--- config.mk ---
export PLATFORM = asap7
export DESIGN_NAME = iter_div_unit
export DESIGN_NICKNAME = d
export VERILOG_FILES = /design/src/rtl/iter_div_unit.sv
export SDC_FILE = /design/constraint.sdc
export NUM_CORES = 1
export LEC_CHECK = 0
export BUFFER_PORTS_ARGS = -buffer_cell BUFx2_ASAP7_75t_R
export CORE_MARGIN = 2
export CORE_UTILIZATION = 30
export CORNER = BC
export DETAILED_ROUTE_END_ITERATION = 7
export SLEW_MARGIN = 30
export SYNTH_ARGS = -nofsm -noshare
export SYNTH_HDL_FRONTEND = slang
export SYNTH_SLANG_ARGS = --single-unit
--- constraint.sdc ---
# times in ps, capacitances in fF
create_clock -name clk -period 557 [get_ports clk]
set_input_delay 55.7 -clock clk [delete_from_list [all_inputs] [get_ports clk]]
set_output_delay 55.7 -clock clk [all_outputs]
set_load 0.5 [all_outputs]
--- src/rtl/iter_div_unit.sv ---
// Radix-2 restoring divider for RV64 DIV/REM[U][W]: N+2 cycles accept-to-result (N=64, or 32 for W ops), 1 cycle for divide-by-zero/overflow.
// One op in flight: in_ready only in IDLE; the result is held in DONE until out_ready; flush kills the op from any state.
module iter_div_unit #(
   parameter int XLEN = 64
) (
   input  logic            clk,
   input  logic            rst_n,
   input  logic            in_valid,
   output logic            in_ready,
   input  logic [XLEN-1:0] dividend_ex,
   input  logic [XLEN-1:0] divisor_ex,
   input  logic [2:0]      div_op,
   input  logic            flush,
   output logic            out_valid,
   input  logic            out_ready,
   output logic [XLEN-1:0] result,
   output logic            busy
);

   localparam int HW = XLEN / 2;
   localparam int CW = $clog2(XLEN);

   typedef enum logic [1:0] {IDLE, CALC, FIX, DONE} state_t;

   state_t          state, state_nxt;
   logic [CW-1:0]   cnt;
   logic [XLEN-1:0] dvd_q;      // dividend bits shift out at the top, quotient bits shift in at the bottom
   logic [XLEN-1:0] dsr_q;
   logic [XLEN-1:0] rem_q;
   logic            op_w_q, op_rem_q, neg_quo_q, neg_rem_q;

   logic            accept, is_w, is_uns, a_neg, b_neg, div_zero, sgn_ovf, special;
   logic [XLEN-1:0] a_sext_w, a_ext, b_ext, a_mag, b_mag, min_op, spec_res;
   logic [XLEN:0]   shifted, diff;
   logic [XLEN-1:0] sel_fix;

   // Operand conditioning and special-case detection on the request port
   always_comb begin
      is_w     = div_op[2];
      is_uns   = div_op[0];
      a_sext_w = {{HW{dividend_ex[HW-1]}}, dividend_ex[HW-1:0]};
      a_ext    = is_w ? (is_uns ? {{HW{1'b0}}, dividend_ex[HW-1:0]} : a_sext_w) : dividend_ex;
      b_ext    = is_w ? (is_uns ? {{HW{1'b0}}, divisor_ex[HW-1:0]}
                                : {{HW{divisor_ex[HW-1]}}, divisor_ex[HW-1:0]}) : divisor_ex;
      a_neg    = !is_uns && a_ext[XLEN-1];
      b_neg    = !is_uns && b_ext[XLEN-1];
      a_mag    = a_neg ? -a_ext : a_ext;
      b_mag    = b_neg ? -b_ext : b_ext;
      min_op   = is_w ? {{(HW+1){1'b1}}, {(HW-1){1'b0}}} : {1'b1, {(XLEN-1){1'b0}}};
      div_zero = (b_ext == '0);
      sgn_ovf  = !is_uns && (b_ext == '1) && (a_ext == min_op);
      special  = div_zero || sgn_ovf;
      if (div_zero)
         spec_res = div_op[1] ? (is_w ? a_sext_w : dividend_ex) : '1;
      else
         spec_res = div_op[1] ? '0 : min_op;
   end

   assign accept = in_valid && in_ready && !flush;

   always_comb begin
      shifted = {rem_q, dvd_q[XLEN-1]};
      diff    = shifted - {1'b0, dsr_q};
      if (op_rem_q)
         sel_fix = neg_rem_q ? -rem_q : rem_q;
      else
         sel_fix = neg_quo_q ? -dvd_q : dvd_q;
   end

   always_ff @(posedge clk or negedge rst_n) begin
      if (!rst_n)
         state <= IDLE;
      else
         state <= state_nxt;
   end

   always_comb begin
      state_nxt = state;
      case (state)
         IDLE:    if (in_valid) state_nxt = special ? DONE : CALC;
         CALC:    if (cnt == '0) state_nxt = FIX;
         FIX:     state_nxt = DONE;
         DONE:    if (out_ready) state_nxt = IDLE;
         default: state_nxt = IDLE;
      endcase
      if (flush)
         state_nxt = IDLE;
   end

   always_comb begin
      in_ready  = (state == IDLE);
      out_valid = (state == DONE);
      busy      = (state != IDLE);
   end

   always_ff @(posedge clk or negedge rst_n) begin
      if (!rst_n) begin
         cnt       <= '0;
         dvd_q     <= '0;
         dsr_q     <= '0;
         rem_q     <= '0;
         op_w_q    <= 1'b0;
         op_rem_q  <= 1'b0;
         neg_quo_q <= 1'b0;
         neg_rem_q <= 1'b0;
         result    <= '0;
      end else begin
         case (state)
            IDLE: if (accept) begin
               op_w_q    <= is_w;
               op_rem_q  <= div_op[1];
               neg_quo_q <= a_neg ^ b_neg;
               neg_rem_q <= a_neg;
               dsr_q     <= b_mag;
               // W ops park the 32-bit magnitude at the top so the MSB-first loop sees it first
               dvd_q     <= is_w ? {a_mag[HW-1:0], {HW{1'b0}}} : a_mag;
               rem_q     <= '0;
               cnt       <= is_w ? CW'(HW - 1) : CW'(XLEN - 1);
               if (special)
                  result <= spec_res;
            end
            CALC: begin
               if (!diff[XLEN]) begin
                  rem_q <= diff[XLEN-1:0];
                  dvd_q <= {dvd_q[XLEN-2:0], 1'b1};
               end else begin
                  rem_q <= shifted[XLEN-1:0];
                  dvd_q <= {dvd_q[XLEN-2:0], 1'b0};
               end
               cnt <= cnt - CW'(1);
            end
            FIX: result <= op_w_q ? {{HW{sel_fix[HW-1]}}, sel_fix[HW-1:0]} : sel_fix;
            default: ;
         endcase
      end
   end

endmodule
==> results of run 1 <==
sequential cells by signal (all words and copies together), names as in the netlist:
register,flops
dvd_q,64
op_rem_q,1
rem_q,64
neg_rem_q,1
result,64
dsr_q,64
cnt,6
op_w_q,1
neg_quo_q,1
state,2
cell type report:
| type | instances | area (um^2) |
|---|---|---|
| clock buffer | 26 | 6.794 |
| clock inverter | 5 | 0.4520 |
| timing repair buffer | 255 | 20.47 |
| fill | 6431 | 885.6 |
| sequential | 268 | 101.6 |
| tie | 268 | 11.72 |
| multi-input combinational | 2484 | 269.9 |
| tap | 336 | 9.798 |
| inverter | 240 | 10.53 |
cells by family after synthesis:
logic type               count (synthesis)  share of synthesized area (%)
AO/OA/AOI/OAI                         1142                          29.93
XOR/XNOR                               347                          13.93
adder cells (fa/ha/maj)                 45                          1.496
buffers and inverters                  480                          7.064
flip-flops                             268                          25.43
other                                    1                        0.01095
AND/OR/NAND/NOR                        950                          22.14
path summary, 6_finish.rpt:
| kind | from | endpoint | slack [ps] | cells after the start |
|---|---|---|---|---|
| setup / recovery | dvd_q[0] | result[57] | 104 | 13 |
| hold / removal | rst_n | rem_q[7] | 7 | 2 |
| setup reg to reg | dvd_q[0] | result[57] | 104 | 13 |
| hold reg to reg | result[23] | result[23] | 39 | 1 |
| max in group asynchronous | rst_n | cnt[5] | 416 | 4 |
| min in group clk | dividend_ex[0] | dvd_q[0] | 10 | 2 |
cells in the final DEF, fill, tap and decap left out, types with 52 or more instances in the layout:
cell	count
AND2x2	242
XNOR2x2	248
OA211x2	82
OR3x1	113
AND4x1	77
DFFASRHQNx1	268
INVx1	239
NOR2x1	52
NAND2x1	143
AO21x1	565
AO32x1	65
BUFx2	210
AND3x1	160
TIEHIx1	268
XOR2x2	98
AOI21x1	74
AO221x1	56
OAI21x1	63
OA21x2	159
metal layers:
metal,global-route usage [%],vias up
M1,-,11825
M7,0,-
M5,1.309,4
M3,16.60,2563
M2,22.32,19187
M6,0,0
M4,2.680,191
worst max-delay path, delay by kind of cell, from the launching register on:
kind	cells	cell delay [ps]
xor+xnor	1	24
simple gates	6	202
flops	1	60
buf+inv	1	29
compound gates	5	115
power breakdown:
group	leakage, nW	internal (mW)	switching [mW]
sequential	29.9	0.964	0.385
combinational	234	1.67	1.46
clock	7.02	0.345	0.288
total	271	2.98	2.13
==> impl_results.md, run 1 <==
* Status: finished, final reports clean
* Final setup fails at 0
* Most numerous cell in the Yosys netlist: AO21x1
* PD cells at 11840 mW/mm^2
* Cell Rows at 134
* Placed cell count at 3842
* Required @ worst endpoint at 612 ps
* Initial DRC count at 1049
* CP peak stage delay at 60 ps
* Clk sinks at 268
* Clock Tree Buf Depth at 3
* Share of cells above drive strength 1 at 35.48%
* Slew @ Worst Pin at 232.9 ps
* Number of I/O pins at 203
* Mapped cell area at 399.6 um^2
* Wire length on M4 at 1.640 mm
* CTS Buf Count at 18
* VDD IR-drop max at 3.493 mV
* WL/cell at 3.300 um
* Top FF cell, synth: DFFASRHQNx1
* Worst hold slack at 6.851 ps
* Placed Area at 422.8 um^2
* Crit path max fanout at 17
* Avg Cell Area, Syn at 0.1236 um^2
* First-pass GRT wire length at 18.03 mm
* Die Y at 40.49 um
* Core area at 0.001317 mm^2
* DRC violations left at 0
* Synth top area share at 25.43%
* CP endpoint kind: flip-flop
* Routed Antenna Nets at 0
* Hold Vio Cnt, Final at 0
* Initial Util at 30.34%
* Vias in the first global route at 27911
* Pre-CTS setup slack at 99.41 ps
* Routed WL at 12.81 mm
* Pin count of the biggest net entering global routing at 94
* Drt first pass iters at 6
* Resized Gates After CTS at 0
* Max-cap violation count at 0
* Setup Fix Bufs, Post-CTS at 0
* Final period utilization at 81.31%
* Leakage at 270.7 nW
* Die area at 0.001640 mm^2
* Area Overhead vs Synth at 7.929%
* Post-synthesis sequential area ratio at 25.43%
* Worst setup margin at 104.1 ps
* # port buffers at 202
* Post-route minimum period at 452.9 ps
* ANT cells at 0
* Grt ovf at 0
* Die X at 40.49 um
* Setup CP Type: flip-flop to flip-flop
* Yosys reg bits at 268
* Crit path launch type: flip-flop
* Fin area at 431.2 um^2
* Synth top area cells: DFFASRHQNx1, AO21x1, XNOR2x2
* RSZ-0062 raised after global routing: no
* Yosys warns at 1
* Slowest-stage cell, CP: DFFASRHQNx1
* Setup TNS at 0 ps
* Skew-Pair Late Insertion Delay at 70 ps
* Final slew viol count at 0
* M3 WL post-DR at 5.764 mm
* Post-DP HPWL at 10.00 mm
* GRT Overall Usage at 8.800%
* Fmax at 2208 MHz
* H-Tree Depth at 1
* Clock transition at path regs at 13 ps
* Final net count at 3672
* Critical path arrival at 507 ps
* # hold bufs at CTS at 7
* GPL Wtd Cong at 0.6186
* Fin util at 32.75%
* Area leader, netlist: DFFASRHQNx1
* Async set or reset register ratio after synthesis at 100.0%
* Vias at 33770
* Syn Inst Count at 3233
* Cell Chain, Critical Path: AND5x1 > AND3x1 > AND4x1 > AND4x1 > OR2x2 > XNOR2x2 > AO21x1 > OA211x2 > AOI21x1 > BUFx6f > AO221x1 > AND3x1 > AO21x1
* Drt via density at 8.699
* Clock Root Buffer: BUFx8
* CTS tree: built
* Finished Layout Cells at 3882
* Hold WC Path Type: input pin to async pin
* DR top layer: M6
* Clock skew at 7.918 ps
* Routed M2 length at 5.091 mm
* Library cells used by synthesis at 48
* Total chip power at 5.108 mW
* Commonest cells post-synth: AO21x1, DFFASRHQNx1, XNOR2x2, AND2x2, INVx1
* Max_slew headroom at 27.23%
Note: power is estimated with default switching activity, not from simulation.
==> inputs of run 2 (changes only) <==
Settings changed: ABC_AREA from default to 1.
Clock period 557 ps to 440 ps, I/O delays scaled along.
==> run 2 against run 1 <==
Clock power up 29%. Sequential share of layout area is 3.7 points lower. First-iteration DRC count decreased by 27%. Count of clock-buffer cells in the layout stayed put. Area after synthesis rose by 19%. Largest cell class unchanged. Critical endpoint is now result[42]. Critical path type unchanged. Worst hold slack worse by 0.53 ps. Critical path depth increased by 2. Die area is 17% higher.
==> impl_results.md, run 2 <==
* GPL Wtd Cong at 0.6378
* Share of cells above drive strength 1 at 22.93%
* Slew @ Worst Pin at 196.5 ps
* Slowest-stage cell, CP: DFFASRHQNx1
* CP peak stage delay at 67 ps
* Grt ovf at 0
* Top delay family on crit path: simple AND/OR/NAND/NOR gates
* CP endpoint kind: flip-flop
* Setup Fix Bufs, Post-CTS at 0
* Routed WL at 15.07 mm
* Syn Inst Count at 4210
* Synth top area cells: DFFASRHQNx1, OAI21x1, NOR2x1
* Skew-Pair Late Insertion Delay at 72 ps
* Area leader, netlist: DFFASRHQNx1
* Drt via density at 7.805
* Final net count at 4732
* Grt peak-use layer: M2
* WL/cell at 3.030 um
* Commonest cells post-synth: INVx1, NOR2x1, NAND2x1, OAI21x1, AO21x1
* Clock Tree Buf Depth at 3
* Async set or reset register ratio after synthesis at 100.0%
* Final setup fails at 0
* Post-DP HPWL at 12.46 mm
* ANT cells at 0
* DRC violations left at 0
* Max-cap violation count at 0
* Global routing usage on M4 at 2.686%
* Vias in the first global route at 33342
* Clk sinks at 268
* Avg Cell Area, Syn at 0.1127 um^2
* M2 Usage GRT at 21.55%
* M3 Use GR at 18.49%
* Die area at 0.001916 mm^2
* Die X at 43.77 um
* PD cells at 20420 mW/mm^2
* Die Y at 43.77 um
* Post-synthesis sequential area ratio at 21.41%
* H-Tree Depth at 1
* GRT Overall Usage at 9.078%
* Clock Root Buffer: BUFx8
* CTS tree: built
* Cell Rows at 146
* # fillers at 7743
* Pin count of the biggest net entering global routing at 66
* Setup TNS at 0 ps
* Crit path max fanout at 30
* Routed Antenna Nets at 0
* Hold Vio Cnt, Final at 0
* Total chip power at 10.47 mW
* Clock transition at path regs at 16 ps
* Crit path launch type: flip-flop
* Fmax at 2568 MHz
* Vias at 38804
* CTS Buf Count at 18
* Library cells used by synthesis at 46
* # port buffers at 202
* Setup CP Type: flip-flop to flip-flop
* Fin area at 512.9 um^2
* Initial Util at 30.33%
* VDD IR-drop max at 7.415 mV
* Most frequent cells in the layout: INVx1, NOR2x1, NAND2x1, OAI21x1, AO21x1
* Critical path arrival at 452 ps
* Final slew viol count at 0
* Drt first pass iters at 4
* Core area at 0.001565 mm^2
* Status: finished, final reports clean
* Most used cell, CP: NOR2x1
* Max_slew headroom at 38.59%
* Top FF cell, synth: DFFASRHQNx1
* Area Overhead vs Synth at 8.084%
* Placed cell count at 4914
* Clock skew at 8.080 ps
* Most numerous cell in the Yosys netlist: INVx1
* Number of I/O pins at 203
* First-pass GRT wire length at 21.35 mm
* Post-route minimum period at 389.4 ps
* RSZ-0062 raised after global routing: no
* Synth top area share at 21.41%
* Cell Chain, Critical Path: NAND2x1 > NOR2x1 > AND2x2 > INVx1 > NOR2x1 > AO21x1 > NAND2x1 > NOR2x1 > NOR2x1 > OAI21x1 > OAI21x1 > INVx1 > BUFx3 > AOI21x1 > OAI21x1
* Initial DRC count at 765
* Commonest non-fill, non-tap cell in the layout: INVx1
* Buffers and inverters on the worst path at 3
* Finished Layout Cells at 4972
* Leakage at 292.4 nW
* Hold WC Path Type: input pin to flip-flop
* Yosys reg bits at 268
* Yosys warns at 1
* Final period utilization at 88.50%
* Placed Area at 503.6 um^2
* Required @ worst endpoint at 503 ps
* Mapped cell area at 474.5 um^2
-- run 2: cell count changes after synthesis, sizes merged, moves of 147 or more --
cell   change
AOI21    +164
INV      +276
NAND2    +329
NOR2     +447
OAI21    +387
XNOR2    -147
-- run 2: area by class of cell --
type | instances | area [um^2] | share of cell area (%)
tie | 268 | 11.72 | 2.286
clock inverter | 5 | 0.4374 | 0.08528
multi-input combinational | 3214 | 333.8 | 65.08
clock buffer | 26 | 6.853 | 1.336
tap | 366 | 10.67 | 2.081
timing repair buffer | 309 | 25.14 | 4.901
inverter | 516 | 22.70 | 4.426
sequential | 268 | 101.6 | 19.81
-- run 2: power breakdown --
group | total [mW] | switching, mW | leakage (nW) | internal (mW)
combinational | 7.68 | 4.43 | 255 | 3.25
sequential | 1.97 | 0.572 | 29.9 | 1.40
clock | 0.817 | 0.375 | 7.08 | 0.442
-- run 2: what timing repair did --
action	in CTS	in global routing
hold buffers	27	0
gates resized for setup	0	0
endpoints found under the hold margin	65	0
-- run 2: final timing paths --
check | cells after the start | from | to | slack (ps)
setup / recovery | 15 | rem_q[0] | result[42] | 51
hold / removal | 3 | divisor_ex[8] | dsr_q[8] | 6
setup reg to reg | 15 | rem_q[0] | result[42] | 51
hold reg to reg | 1 | cnt[5] | cnt[5] | 38
max in group asynchronous | 5 | rst_n | dsr_q[15] | 315
min in group asynchronous | 4 | rst_n | result[37] | 15
-- run 2: logic make-up (layout without fill, tap and decap cells) --
kind of cell / after synthesis / in the layout / synth area share, %
xor gates and xnor gates: 262 / 262 / 8.855
and+or+nand+nor: 1665 / 1665 / 32.32
other: 1 / 268 / 0.009218
buffers and inverters: 727 / 856 / 8.281
DFF: 268 / 268 / 21.41
adders and majority gates: 6 / 6 / 0.1813
AOI/OAI and AO/OA: 1281 / 1281 / 28.95
-- run 2: routing by layer --
layer / vias up / wire, um
M1: 14272 / -
M4: 250 / 1704
M3: 2473 / 7280
M6: 0 / 0
M5: 0 / 383
M2: 21809 / 5698
M7: - / 0
-- run 2: per-stage QoR --
| stage | util [%] | hold slack [ps] | worst slack, ps |
|---|---|---|---|
| floorplan | - | 27.10 | 113.2 |
| global placement | 32.19 | 37.96 | 43.90 |
| detailed placement | 32.19 | 37.96 | 40.12 |
| CTS | 32.78 | 0.03286 | 62.84 |
| global route | 32.78 | 1.045 | 42.71 |
| finish | 32.78 | 6.322 | 50.60 |
-- run 2: worst register-to-register path, stage delays in order, from the launching register on --
cell	delay, ps
DFFASRHQNx1	67
NAND2x1	32
NOR2x1	24
AND2x2	25
INVx1	11
NOR2x1	8
AO21x1	29
NAND2x1	23
NOR2x1	17
NOR2x1	12
OAI21x1	12
OAI21x1	20
INVx1	9
BUFx3	34
AOI21x1	52
OAI21x1	9
